File: src/rtl/sequential_divider_32.sv
// Multicycle signed divider: radix-2 restoring division on magnitudes, one trial
// subtraction per cycle, with the signs fixed up once the magnitudes are done.
module sequential_divider_32 #(
    parameter int WIDTH = 32
) (
    input  logic             clock,
    input  logic             reset_n,
    input  logic             ctrl_div,
    input  logic [WIDTH-1:0] data_operandA,
    input  logic [WIDTH-1:0] data_operandB,
    output logic [WIDTH-1:0] data_result,
    output logic [WIDTH-1:0] data_remainder,
    output logic             data_exception,
    output logic             data_resultRDY,
    output logic             busy
);
    localparam int CW = $clog2(WIDTH + 1);

    typedef enum logic [1:0] {IDLE, RUN, FIX, DONE} state_t;

    state_t           state, state_nxt;
    logic [WIDTH:0]   rem, shifted, trial;
    logic [WIDTH-1:0] quo, divisor, abs_a, abs_b;
    logic [CW-1:0]    cnt;
    logic             sign_q, sign_r, exc, div_zero;

    assign abs_a    = data_operandA[WIDTH-1] ? (~data_operandA + WIDTH'(1)) : data_operandA;
    assign abs_b    = data_operandB[WIDTH-1] ? (~data_operandB + WIDTH'(1)) : data_operandB;
    assign div_zero = (data_operandB == '0);

    // rem < divisor <= 2^(WIDTH-1), so the shifted value never reaches bit WIDTH
    // and trial[WIDTH] is a reliable sign bit.
    assign shifted = {rem[WIDTH-1:0], quo[WIDTH-1]};
    assign trial   = shifted - {1'b0, divisor};

    assign busy = (state != IDLE) || data_resultRDY;

    always_ff @(posedge clock) begin
        if (!reset_n) state <= IDLE;
        else          state <= state_nxt;
    end

    always_comb begin
        state_nxt = state;
        if (ctrl_div) begin
            state_nxt = div_zero ? DONE : RUN;
        end else begin
            case (state)
                RUN:     if (cnt == CW'(WIDTH - 1)) state_nxt = FIX;
                FIX:     state_nxt = DONE;
                DONE:    state_nxt = IDLE;
                default: state_nxt = IDLE;
            endcase
        end
    end

    always_ff @(posedge clock) begin
        if (!reset_n) begin
            rem            <= '0;
            quo            <= '0;
            divisor        <= '0;
            cnt            <= '0;
            sign_q         <= 1'b0;
            sign_r         <= 1'b0;
            exc            <= 1'b0;
            data_result    <= '0;
            data_remainder <= '0;
            data_exception <= 1'b0;
            data_resultRDY <= 1'b0;
        end else begin
            data_resultRDY <= 1'b0;
            if (ctrl_div) begin
                sign_q  <= data_operandA[WIDTH-1] ^ data_operandB[WIDTH-1];
                sign_r  <= data_operandA[WIDTH-1];
                divisor <= abs_b;
                cnt     <= '0;
                if (div_zero) begin
                    quo <= '0;
                    rem <= {1'b0, data_operandA};
                    exc <= 1'b1;
                end else begin
                    quo <= abs_a;
                    rem <= '0;
                    exc <= 1'b0;
                end
            end else begin
                case (state)
                    RUN: begin
                        cnt <= cnt + CW'(1);
                        if (!trial[WIDTH]) begin
                            rem <= trial;
                            quo <= {quo[WIDTH-2:0], 1'b1};
                        end else begin
                            rem <= shifted;
                            quo <= {quo[WIDTH-2:0], 1'b0};
                        end
                    end
                    FIX: begin
                        quo <= sign_q ? -quo : quo;
                        rem <= {1'b0, sign_r ? -rem[WIDTH-1:0] : rem[WIDTH-1:0]};
                    end
                    default: ;
                endcase
            end
            // Outputs load from the internal registers' old values, so a restart
            // accepted in DONE still reports the finished operation.
            if (state == DONE) begin
                data_result    <= quo;
                data_remainder <= rem[WIDTH-1:0];
                data_exception <= exc;
                data_resultRDY <= 1'b1;
            end
        end
    end
endmodule

File: config.mk
export PLATFORM = asap7
export DESIGN_NAME = sequential_divider_32
export DESIGN_NICKNAME = d
export VERILOG_FILES = /design/src/rtl/sequential_divider_32.sv
export SDC_FILE = /design/constraint.sdc
export NUM_CORES = 1
export LEC_CHECK = 0
export BUFFER_PORTS_ARGS = -buffer_cell BUFx2_ASAP7_75t_R
export CAP_MARGIN = 20
export CORE_AREA = 1 1 18.2 18.4
export CORNER = TC
export DETAILED_ROUTE_END_ITERATION = 10
export DIE_AREA = 0 0 19.2 19.4
export PLACE_DENSITY = 0.95
export SLEW_MARGIN = 15
export SYNTH_ARGS = -nofsm -noshare
export SYNTH_HDL_FRONTEND = slang
export SYNTH_SLANG_ARGS = --single-unit
File: constraint.sdc
# times in ps, capacitances in fF
create_clock -name clock -period 1550 [get_ports clock]
set_input_delay 77.5 -clock clock [delete_from_list [all_inputs] [get_ports clock]]
set_output_delay 77.5 -clock clock [all_outputs]
set_load 0.5 [all_outputs]
==> reports/metrics.cfg, run 1 <==
[hold_path]
holdPathEnd = rem[28]
min_from = data_operandA[28]
hold_class = input pin to flop
min_delay_path_depth = 3

[route]
m3_wirelength_mm = 2.21
drc = 0
drt_pass1_iterations = 6
vias_per_cell = 8.70
initialDrtViolationCount = 641
drt-m2-wl_mm = 1.38
ant_nets = 0
vias = 15310
m4_length_um = 703
routedWlPerCell_um = 2.52
drt_wl_total_mm = 4.43

[sta]
maxSlewViolCount = 0
period_share_pct = 36.8
fin_worst_skew_ps = 9.73
maxSlewHeadroom_pct = 17.9
grt_setup_unrepaired = no
tns_ps = 0
min_period_ps = 570
hold_slack_ps = 26.4
tightest_slew_ps = 263
setup_viol = 0
finalHoldViolations = 0
fmax_mhz = 1750

[global_route]
grt_usage_pct = 14.1
grt_max_degree = 132
grt_pass1_vias = 13579
globalRouteOverflowTotal = 0
grt_first_pass_wirelength_mm = 6.83

[cells_and_area]
syn2layout_area_growth_pct = 5.89
final_nets = 1687
antenna_cells = 0
instances_no_fill = 1759
drive_gt1_share_pct = 43.4

[clock_tree]
root_buffer = BUFx4
cts_buffers = 17
hold_buffers = 0
cts_setup_buffers = 0
cts_tree = done
clk_pin_slew_ps = 20
htree_levels = 4
cts_resized = 0
clkLatencyLatePin_ps = 92
cts.path.max_buffers = 2
cts_sinks = 173

[logic_synthesis]
synth.distinct_cells = 38
avgSynthCellArea_um2 = 0.122
syn_nets = 1649
ys_seq_area_share_pct = 26.1
ys_seq_elements = 173
syn_area_um2 = 193
yosys_warnings = 1
syn_inst = 1581

[placed_design]
hpwlAfterDp_mm = 3.20
routabilityCongestion = 0.617
placed_cells_incl_taps = 1728
port_buffers = 133

[critical_path]
r2r_end = quo[27]
cp_max_fo = 9
rr_worst_depth = 11
crit_type = flop to flop
slowest_stage = DFFHQNx1
cp.required_ps = 1617
cpPeakStageDelay_ps = 75
cp-start-kind = flop
cp.arrival_ps = 637
path_cells = AND3x1, AND5x1, AND4x1, AND3x1, AND5x1, AND3x1, AND4x1, AOI211x1, OR3x1, OA211x2, AOI211x1
cp-end-kind = flop
critical_path.most_common_cell = AND3x1
r2r_setup_slack_ps = 980
r2r-start = quo[2]

[power]
cellLeakagePower_nw = 175
max-vdd-ir-drop_mv = 1.14
power_density_mw_per_mm2 = 2390

[floorplanning]
io_pins = 134
die_area_um2 = 372
initial_utilization_pct = 65.0
core_area_um2 = 297
die_h_um = 19.4
row_count = 64
die_x_um = 19.2

[run]
maxCapViolCount = 0

[outcome]
outcome = finished clean

## critical path, delay by kind of cell (launching register included)
family,cells,cell delay (ps)
compound gates,3,77
flops,1,75
simple gates,8,390
## cell usage in the layout (no fill, tap or decap), types with 6 or more instances in the layout
cell type and count:
OR2x2 23, INVx1 163, AO221x1 57, AND3x1 68, XOR2x2 33, AO22x1 11
AO21x1 97, BUFx10 17, BUFx2 132, AOI21x1 16, NOR2x1 11, NAND2x1 155
AOI211x1 16, AND2x2 86, XNOR2x2 120, OR5x1 6, OR3x1 51, OA21x2 86
OA211x2 167, MAJx2 12, AND5x1 6, DFFHQNx1 173, OAI21x1 21, AND4x1 26
AO32x1 20, OR4x1 11
## final cells by class
| type | instances | area, µm² |
|---|---|---|
| sequential | 173 | 50.4 |
| multi-input combinational | 1126 | 127 |
| inverter | 164 | 7.20 |
| fill | 1439 | 92.4 |
| clock inverter | 12 | 1.82 |
| timing repair buffer | 137 | 10.2 |
| clock buffer | 19 | 4.24 |
| tap | 128 | 3.73 |
## report_power, final
group | switching [mW] | leakage, nW | internal (mW) | total (mW)
Combinational | 0.0922 | 128 | 0.112 | 0.204
Sequential | 0.0192 | 38.7 | 0.146 | 0.165
Clock | 0.0564 | 7.92 | 0.0626 | 0.119
## state kept, by name, indices dropped and copies added (netlist names)
name            flops
rem                32
cnt                 6
data_result        32
data_remainder     32
data_exception      1
state               2
exc                 1
data_resultRDY      1
sign_q              1
sign_r              1
quo                32
divisor            32
## how the worst max path moves through the flow
stage,from,to,slack [ps],cells past startpoint
after detailed placement,data_operandB[3],rem[3],907,12
after global routing,quo[2],quo[27],971,11
after CTS,quo[2],quo[27],991,11
after global placement,data_operandB[3],rem[3],916,12
final,quo[2],quo[27],980,11
after floorplan,data_operandB[4],rem[27],984,12
## cells in the mapped netlist
| master | count | area [µm²] |
|---|---|---|
| XOR2x2 | 33 | 5.29 |
| OR5x1 | 6 | 0.700 |
| AOI221x1 | 4 | 0.816 |
| OA222x2 | 1 | 0.175 |
| AND5x1 | 6 | 0.700 |
| AOI211x1 | 16 | 2.80 |
| XNOR2x2 | 120 | 19.2 |
| NOR2x1 | 11 | 0.962 |
| AND2x2 | 86 | 7.52 |
| AO31x2 | 2 | 0.467 |
| BUFx3 | 2 | 0.175 |
| OR2x2 | 23 | 2.01 |
| AOI21x1 | 16 | 1.87 |
| AO211x2 | 3 | 0.700 |
| AO221x1 | 57 | 8.31 |
| OR3x1 | 51 | 4.46 |
| NAND3x1 | 3 | 0.481 |
| OR4x1 | 11 | 1.12 |
| NAND2x1 | 155 | 13.6 |
| FAx1 | 1 | 0.204 |
| NOR3x1 | 5 | 0.802 |
| AND2x4 | 1 | 0.146 |
| OA21x2 | 86 | 8.78 |
| AO32x1 | 20 | 2.33 |
| AOI22x1 | 2 | 0.292 |
| INVx1 | 164 | 7.17 |
| NOR2x2 | 1 | 0.146 |
| AND3x1 | 68 | 5.95 |
| AO22x1 | 11 | 1.44 |
| OR3x2 | 1 | 0.102 |
| OAI21x1 | 21 | 2.45 |
| BUFx2 | 116 | 8.46 |
| OA31x2 | 3 | 0.656 |
| MAJx2 | 12 | 1.57 |
| OA211x2 | 167 | 19.5 |
| AND4x1 | 26 | 2.65 |
| DFFHQNx1 | 173 | 50.4 |
| AO21x1 | 97 | 8.49 |
## through the flow
stage	instance area [µm²]	utilization (%)	worst slack, ps	total power, mW
floorplan	193	-	984	0.347
global placement	198	66.8	916	0.367
detailed placement	198	66.8	907	0.370
CTS	204	68.9	991	0.485
global route	204	68.9	971	0.498
finish	204	68.9	980	0.488
## cell families (layout without fill, tap and decap cells)
family	Yosys count	in the layout	share of synthesized area (%)
AOI/OAI and AO/OA	506	506	30.6
and+or+nand+nor	454	454	21.4
DFF	173	173	26.1
buffers and inverters	282	332	8.19
adders and majority gates	13	13	0.922
xor gates and xnor gates	153	153	12.7
## per-layer routing
metal	global-route usage, %	part of all wire [%]	up-vias
M2	31.3	31	8085
M6	0	0.20	2
M1	-	-	5670
M4	4.39	16	166
M5	2.99	2.8	10
M7	0.134	0.11	-
M3	29.4	50	1377
Power figures use the tool's default switching activity.
==> inputs of run 2 (changes only) <==
- CORE_AREA: 1 1 18.2 18.4 -> 1 1 18.9 19.1
- DIE_AREA: 0 0 19.2 19.4 -> 0 0 19.9 20.1
- PLACE_DENSITY: 0.95 -> 0.92
- clock period: 1550 -> 545 ps (I/O delays scaled with it)
==> run 2 against run 1 <==
Net effect: sequential share of layout area is 0.93 points lower; combinational power rose to 3.0 times the previous value; final cell count rose by 5.7%; power rose to 2.9 times the previous value; global-route usage fell by 0.29 points.
==> reports/metrics.cfg, run 2 (same netlist as run 1, synthesis figures left out) <==
[outcome]
outcome = finished clean

[route]
drt_wl_total_mm = 4.67  ; +5.4%
vias_per_cell = 8.58  ; -1.4%
initialDrtViolationCount = 529  ; -17%
ant_nets = 0  ; unchanged
drt_pass1_iterations = 4  ; -2
vias = 15956  ; +4.2%
drc = 0  ; unchanged
routedWlPerCell_um = 2.51  ; -0.35%

[global_route]
grt_max_degree = 109  ; -17%
grt_first_pass_wirelength_mm = 7.10  ; +4.1%
globalRouteOverflowTotal = 0  ; unchanged
grt_pass1_vias = 13789  ; +1.5%
grt_usage_pct = 13.8  ; -0.29 points

[cells_and_area]
final_cell_mix = 176 x BUFx2, 173 x DFFHQNx1, 167 x OA211x2
finish.utilization_pct = 66.7  ; -2.2 points
syn2layout_area_growth_pct = 10.1
antenna_cells = 0  ; unchanged
final_nets = 1784  ; +5.7%
final_cell_area_um2 = 212  ; +3.9%
drive_gt1_share_pct = 46.6  ; +3.2 points
instances_no_fill = 1860  ; +5.7%
layout.cells.most_common = BUFx2

[critical_path]
cp-end-kind = flop
crit_type = flop to flop
slowest_stage = DFFHQNx1
cp_max_fo = 25  ; +16
cp.required_ps = 624  ; -993 ps
cpPeakStageDelay_ps = 82  ; +7 ps
cp-start-kind = flop
cp.arrival_ps = 611  ; -27 ps
critical-path-top-delay-family = compound AO/OA/AOI/OAI gates
path_cells = XNOR2x2, AND2x2, AO32x1, AO32x1, AO221x1, NOR3x1, OR2x2, AND2x2, AOI211x1, AO221x1, OA211x2
cp_num_buf_inv = 0  ; unchanged

[clock_tree]
cts_setup_buffers = 0  ; unchanged
htree_levels = 4  ; unchanged
cts.path.max_buffers = 2  ; unchanged
cts_buffers = 17  ; unchanged
cts_resized = 0  ; unchanged
clkLatencyLatePin_ps = 90  ; -2 ps
root_buffer = BUFx4
clk_pin_slew_ps = 18  ; -2 ps
cts_tree = done
cts_sinks = 173  ; unchanged

[power]
cellLeakagePower_nw = 187  ; +7.2%
max-vdd-ir-drop_mv = 2.75  ; +140%
power_density_mw_per_mm2 = 6680  ; +180%
finalPower_mw = 1.42  ; +190%

[floorplanning]
die_h_um = 20.1  ; +3.6%
die_x_um = 19.9  ; +3.6%
die_area_um2 = 400  ; +7.4%
core_area_um2 = 319  ; +7.3%
row_count = 66  ; +3.1%
io_pins = 134  ; unchanged
initial_utilization_pct = 60.6  ; -4.4 points

[run]
maxCapViolCount = 0  ; unchanged

[hold_path]
hold_class = input pin to flop

[placed_design]
pre_cts_ws_ps = 12.7  ; -895 ps
port_buffers = 133  ; unchanged
hpwlAfterDp_mm = 3.46  ; +8.2%
placed_area_um2 = 203  ; +2.5%
routabilityCongestion = 0.625  ; +1.2%
placed_cells_incl_taps = 1786  ; +3.4%

[sta]
finalHoldViolations = 0  ; unchanged
min_period_ps = 532  ; -38.7 ps
tightest_slew_ps = 318  ; +55.2 ps
period_share_pct = 97.5  ; +61 points
fin_worst_skew_ps = 7.48  ; -2.25 ps
maxSlewHeadroom_pct = 0.692  ; -17 points
fin_ws_ps = 13.5  ; -966 ps
setup_viol = 0  ; unchanged
hold_slack_ps = 4.28  ; -22.1 ps
tns_ps = 0  ; unchanged
grt_setup_unrepaired = no
fmax_mhz = 1880  ; +7.3%
maxSlewViolCount = 0  ; unchanged

## run 2: metal layers
layer	GRT usage (%)	vias up	routed length (µm)
M7	0	-	0
M6	0	0	0
M5	2.95	0	142
M4	4.08	188	755
M3	28.5	1553	2300
M2	31.3	8351	1470
M1	-	5864	-
## run 2: worst paths after layout
path | start | end | slack [ps] | cells after the start
setup / recovery | rem[17] | rem[7] | 13 | 11
hold / removal | data_operandA[22] | rem[22] | 4 | 4
setup reg to reg | rem[17] | rem[7] | 13 | 11
hold reg to reg | cnt[4] | cnt[4] | 70 | 2
## run 2: final cells by class
type                    instances  area [µm²]
well taps                     132        3.85
repair buffers                234        18.5
multi-input cells            1126         127
flip-flops and latches        173        50.4
clock buffers                  22        4.59
inverters                     164        7.20
fillers                      1482         106
clock inverters                 9        1.09
## run 2: worst min-delay path: cells and delay by family
| family | cells | cell delay, ps |
|---|---|---|
| buffers and inverters | 1 | 22 |
| AO/OA/AOI/OAI | 3 | 55 |
## run 2: power by group
| part | switching, mW | internal [mW] |
|---|---|---|
| clock network | 0.154 | 0.186 |
| registers | 0.0441 | 0.415 |
| logic | 0.283 | 0.337 |
| total | 0.481 | 0.938 |
## run 2: timing repair
action,4_1_cts,5_1_grt
hold buffers,40,2
setup endpoints to repair,0,0
endpoints found under the hold margin,41,2
==> inputs of run 3 (changes only) <==
- RECOVER_POWER: unset -> 50
- SETUP_SLACK_MARGIN: unset -> 40.0
==> run 3 against run 2 <==
Net effect: sequential power about the same; fmax up 6.5%; critical path depth unchanged; utilization up 0.19 points; wire length down 0.75%; final cell count down 0.11%; clock skew up 1.8 ps; largest cell class unchanged; via count down 1.9%; largest power group unchanged.
==> reports/metrics.cfg, run 3 (same netlist as run 1, synthesis figures left out) <==
[sta]
maxSlewViolCount = 0  ; unchanged
period_share_pct = 91.6  ; -5.9 points
fmax_mhz = 2000  ; +6.5%
setup_viol = 0  ; unchanged
tns_ps = 0  ; unchanged
min_period_ps = 499  ; -32.4 ps
tightest_slew_ps = 292  ; -25.5 ps
grt_setup_unrepaired = no
finalHoldViolations = 0  ; unchanged
maxSlewHeadroom_pct = 8.67  ; +8.0 points
fin_worst_skew_ps = 9.29  ; +1.80 ps

[critical_path]
crit_type = flop to flop
cp-start-kind = flop
path_cells = INVx1, AO22x1, AO221x1, OA211x2, AO221x1, NOR3x1, NOR2x1, OR3x1, OA211x2, AO221x1, OA211x2
cp_max_fo = 8  ; -68%
cpPeakStageDelay_ps = 79  ; -2 ps
r2r-start = rem[27]
cp.arrival_ps = 579  ; -32 ps
cp-end-kind = flop
slowest_stage = DFFHQNx1
cp-startpoint = rem[27]
cp.required_ps = 625  ; about the same

[clock_tree]
clk_pin_slew_ps = 20  ; about the same
htree_levels = 4  ; unchanged
cts_tree = done
cts.path.max_buffers = 2  ; unchanged
cts_sinks = 173  ; unchanged
cts_buffers = 17  ; unchanged
clkLatencyLatePin_ps = 92  ; +2 ps
root_buffer = BUFx4

[route]
vias = 15660  ; -1.9%
drc = 0  ; unchanged
drt-m2-wl_mm = 1.45  ; -1.6%
routedWlPerCell_um = 2.49  ; -0.64%
m3_wirelength_mm = 2.29  ; -0.61%
drt_wl_total_mm = 4.63  ; -0.75%
vias_per_cell = 8.43  ; -1.7%
initialDrtViolationCount = 524  ; -0.95%
m4_length_um = 749  ; -0.79%
ant_nets = 0  ; unchanged
drt_pass1_iterations = 5  ; +1

[power]
p_comb_share_pct = 42.9  ; -0.8 points
p_clk_share_pct = 25.2  ; +1.3 points
max-vdd-ir-drop_mv = 2.82  ; +2.3%
switchingPower_uw = 491  ; +2.1%
swShare_pct = 34.1  ; +0.23 points
power_density_mw_per_mm2 = 6760  ; +1.2%
internal_power_uw = 948  ; +1.1%
seqPwrFrac_pct = 31.9  ; -0.5 points
cellLeakagePower_nw = 187  ; -0.34%

[outcome]
outcome = finished clean

[global_route]
grt_pass1_vias = 13829  ; +0.29%
grt_usage_pct = 13.7  ; -0.074 points
grt_first_pass_wirelength_mm = 7.07  ; -0.49%
grt_max_degree = 132  ; +21%
globalRouteOverflowTotal = 0  ; unchanged

[cells_and_area]
syn2layout_area_growth_pct = 10.4
finish.utilization_pct = 66.9  ; +0.19 points
final_nets = 1781  ; -0.17%
drive_gt1_share_pct = 46.8  ; +0.17 points
multi_input_area_um2 = 127  ; about the same
final_cell_mix = 182 x BUFx2, 170 x DFFHQNx1, 167 x OA211x2
fill_cells = 1492  ; +0.67%
regArea_um2 = 50.5  ; about the same
layout.cells.most_common = BUFx2
antenna_cells = 0  ; unchanged

[run]
maxCapViolCount = 0  ; unchanged

[placed_design]
hpwlAfterDp_mm = 3.37  ; -2.7%
port_buffers = 133  ; unchanged
routabilityCongestion = 0.624  ; about the same

[floorplanning]
die_area_um2 = 400  ; unchanged
die_h_um = 20.1  ; unchanged
row_count = 66  ; unchanged
core_area_um2 = 319  ; unchanged
io_pins = 134  ; unchanged
initial_utilization_pct = 60.6  ; unchanged
die_x_um = 19.9  ; unchanged

[hold_path]
min_from = data_operandA[22]
hold_class = input pin to flop

==> run 3: cell count changes in the layout (fill, tap and decap cells not counted), moves of 2 or more <==
cell	before	now
CKINVDCx5p33	0	2
INVx3	4	1
DFFHQNx2	0	3
BUFx3	56	45
DFFHQNx1	173	170
AND3x1	68	66
INVx8	0	2
AND3x2	0	2
BUFx10	17	19
BUFx2	176	182
==> run 3: what timing repair did <==
| item | in CTS | in global routing |
|---|---|---|
| pin swaps | 0 | 0 |
| setup endpoints to repair | 6 | 10 |
| setup buffers | 0 | 4 |
| gates resized for setup | 2 | 3 |
| hold endpoints to repair | 42 | 3 |
| hold buffers | 41 | 3 |
==> run 3: worst paths after layout <==
kind,depth (start not counted),endpoint,slack [ps]
max,11,rem[2],46
min,4,rem[22],0.7
max reg2reg,11,rem[2],46
min reg2reg,2,cnt[0],71
==> run 3: cell type report <==
| class | count | area share [%] |
|---|---|---|
| Timing Repair Buffer | 231 | 8.38 |
| Inverter | 164 | 3.37 |
| Clock buffer | 21 | 2.18 |
| Multi-Input combinational cell | 1126 | 59.5 |
| Clock inverter | 11 | 1.00 |
| Tap cell | 132 | 1.81 |
| Sequential cell | 173 | 23.7 |
==> run 3: metal layers <==
layer  track usage (%)  vias to the layer above  part of all wire (%)
M1                   -                     5859                     -
M2                30.8                     8248                    31
M3                28.1                     1380                    49
M4                4.10                      173                    16
M5                3.55                        0                   3.3
M6                   0                        0                     0
M7                   0                        -                     0
==> run 3: critical path: cells and delay by family (launching register included) <==
family / cells / cell delay (ps)
and+or+nand+nor: 3 / 115
AOI/OAI and AO/OA: 7 / 255
DFF: 1 / 79
buffers and inverters: 1 / 34
==> run 3: through the flow <==
stage | power, mW | area, µm² | hold slack, ps | instances | setup slack [ps]
final | 1.44 | 213 | 0.683 | 1858 | 45.8
after global routing | 1.47 | 213 | -0.241 | 1858 | 36.1
after floorplan | 0.987 | 193 | 41.1 | 1581 | 44.2
after global placement | 1.06 | 203 | 68.2 | 1778 | 33.8
after CTS | 1.43 | 213 | 0.263 | 1851 | 41.5
after detailed placement | 1.07 | 203 | 69.6 | 1778 | 26.0
==> run 3: power by group through the flow <==
stage | registers (mW) | clock network, mW | logic, mW
2_1_floorplan | 0.453 | 0 | 0.534
3_3_place_gp | 0.471 | 0 | 0.591
3_5_place_dp | 0.471 | 0 | 0.599
4_1_cts | 0.459 | 0.363 | 0.607
5_1_grt | 0.460 | 0.374 | 0.636
6_report | 0.459 | 0.363 | 0.618
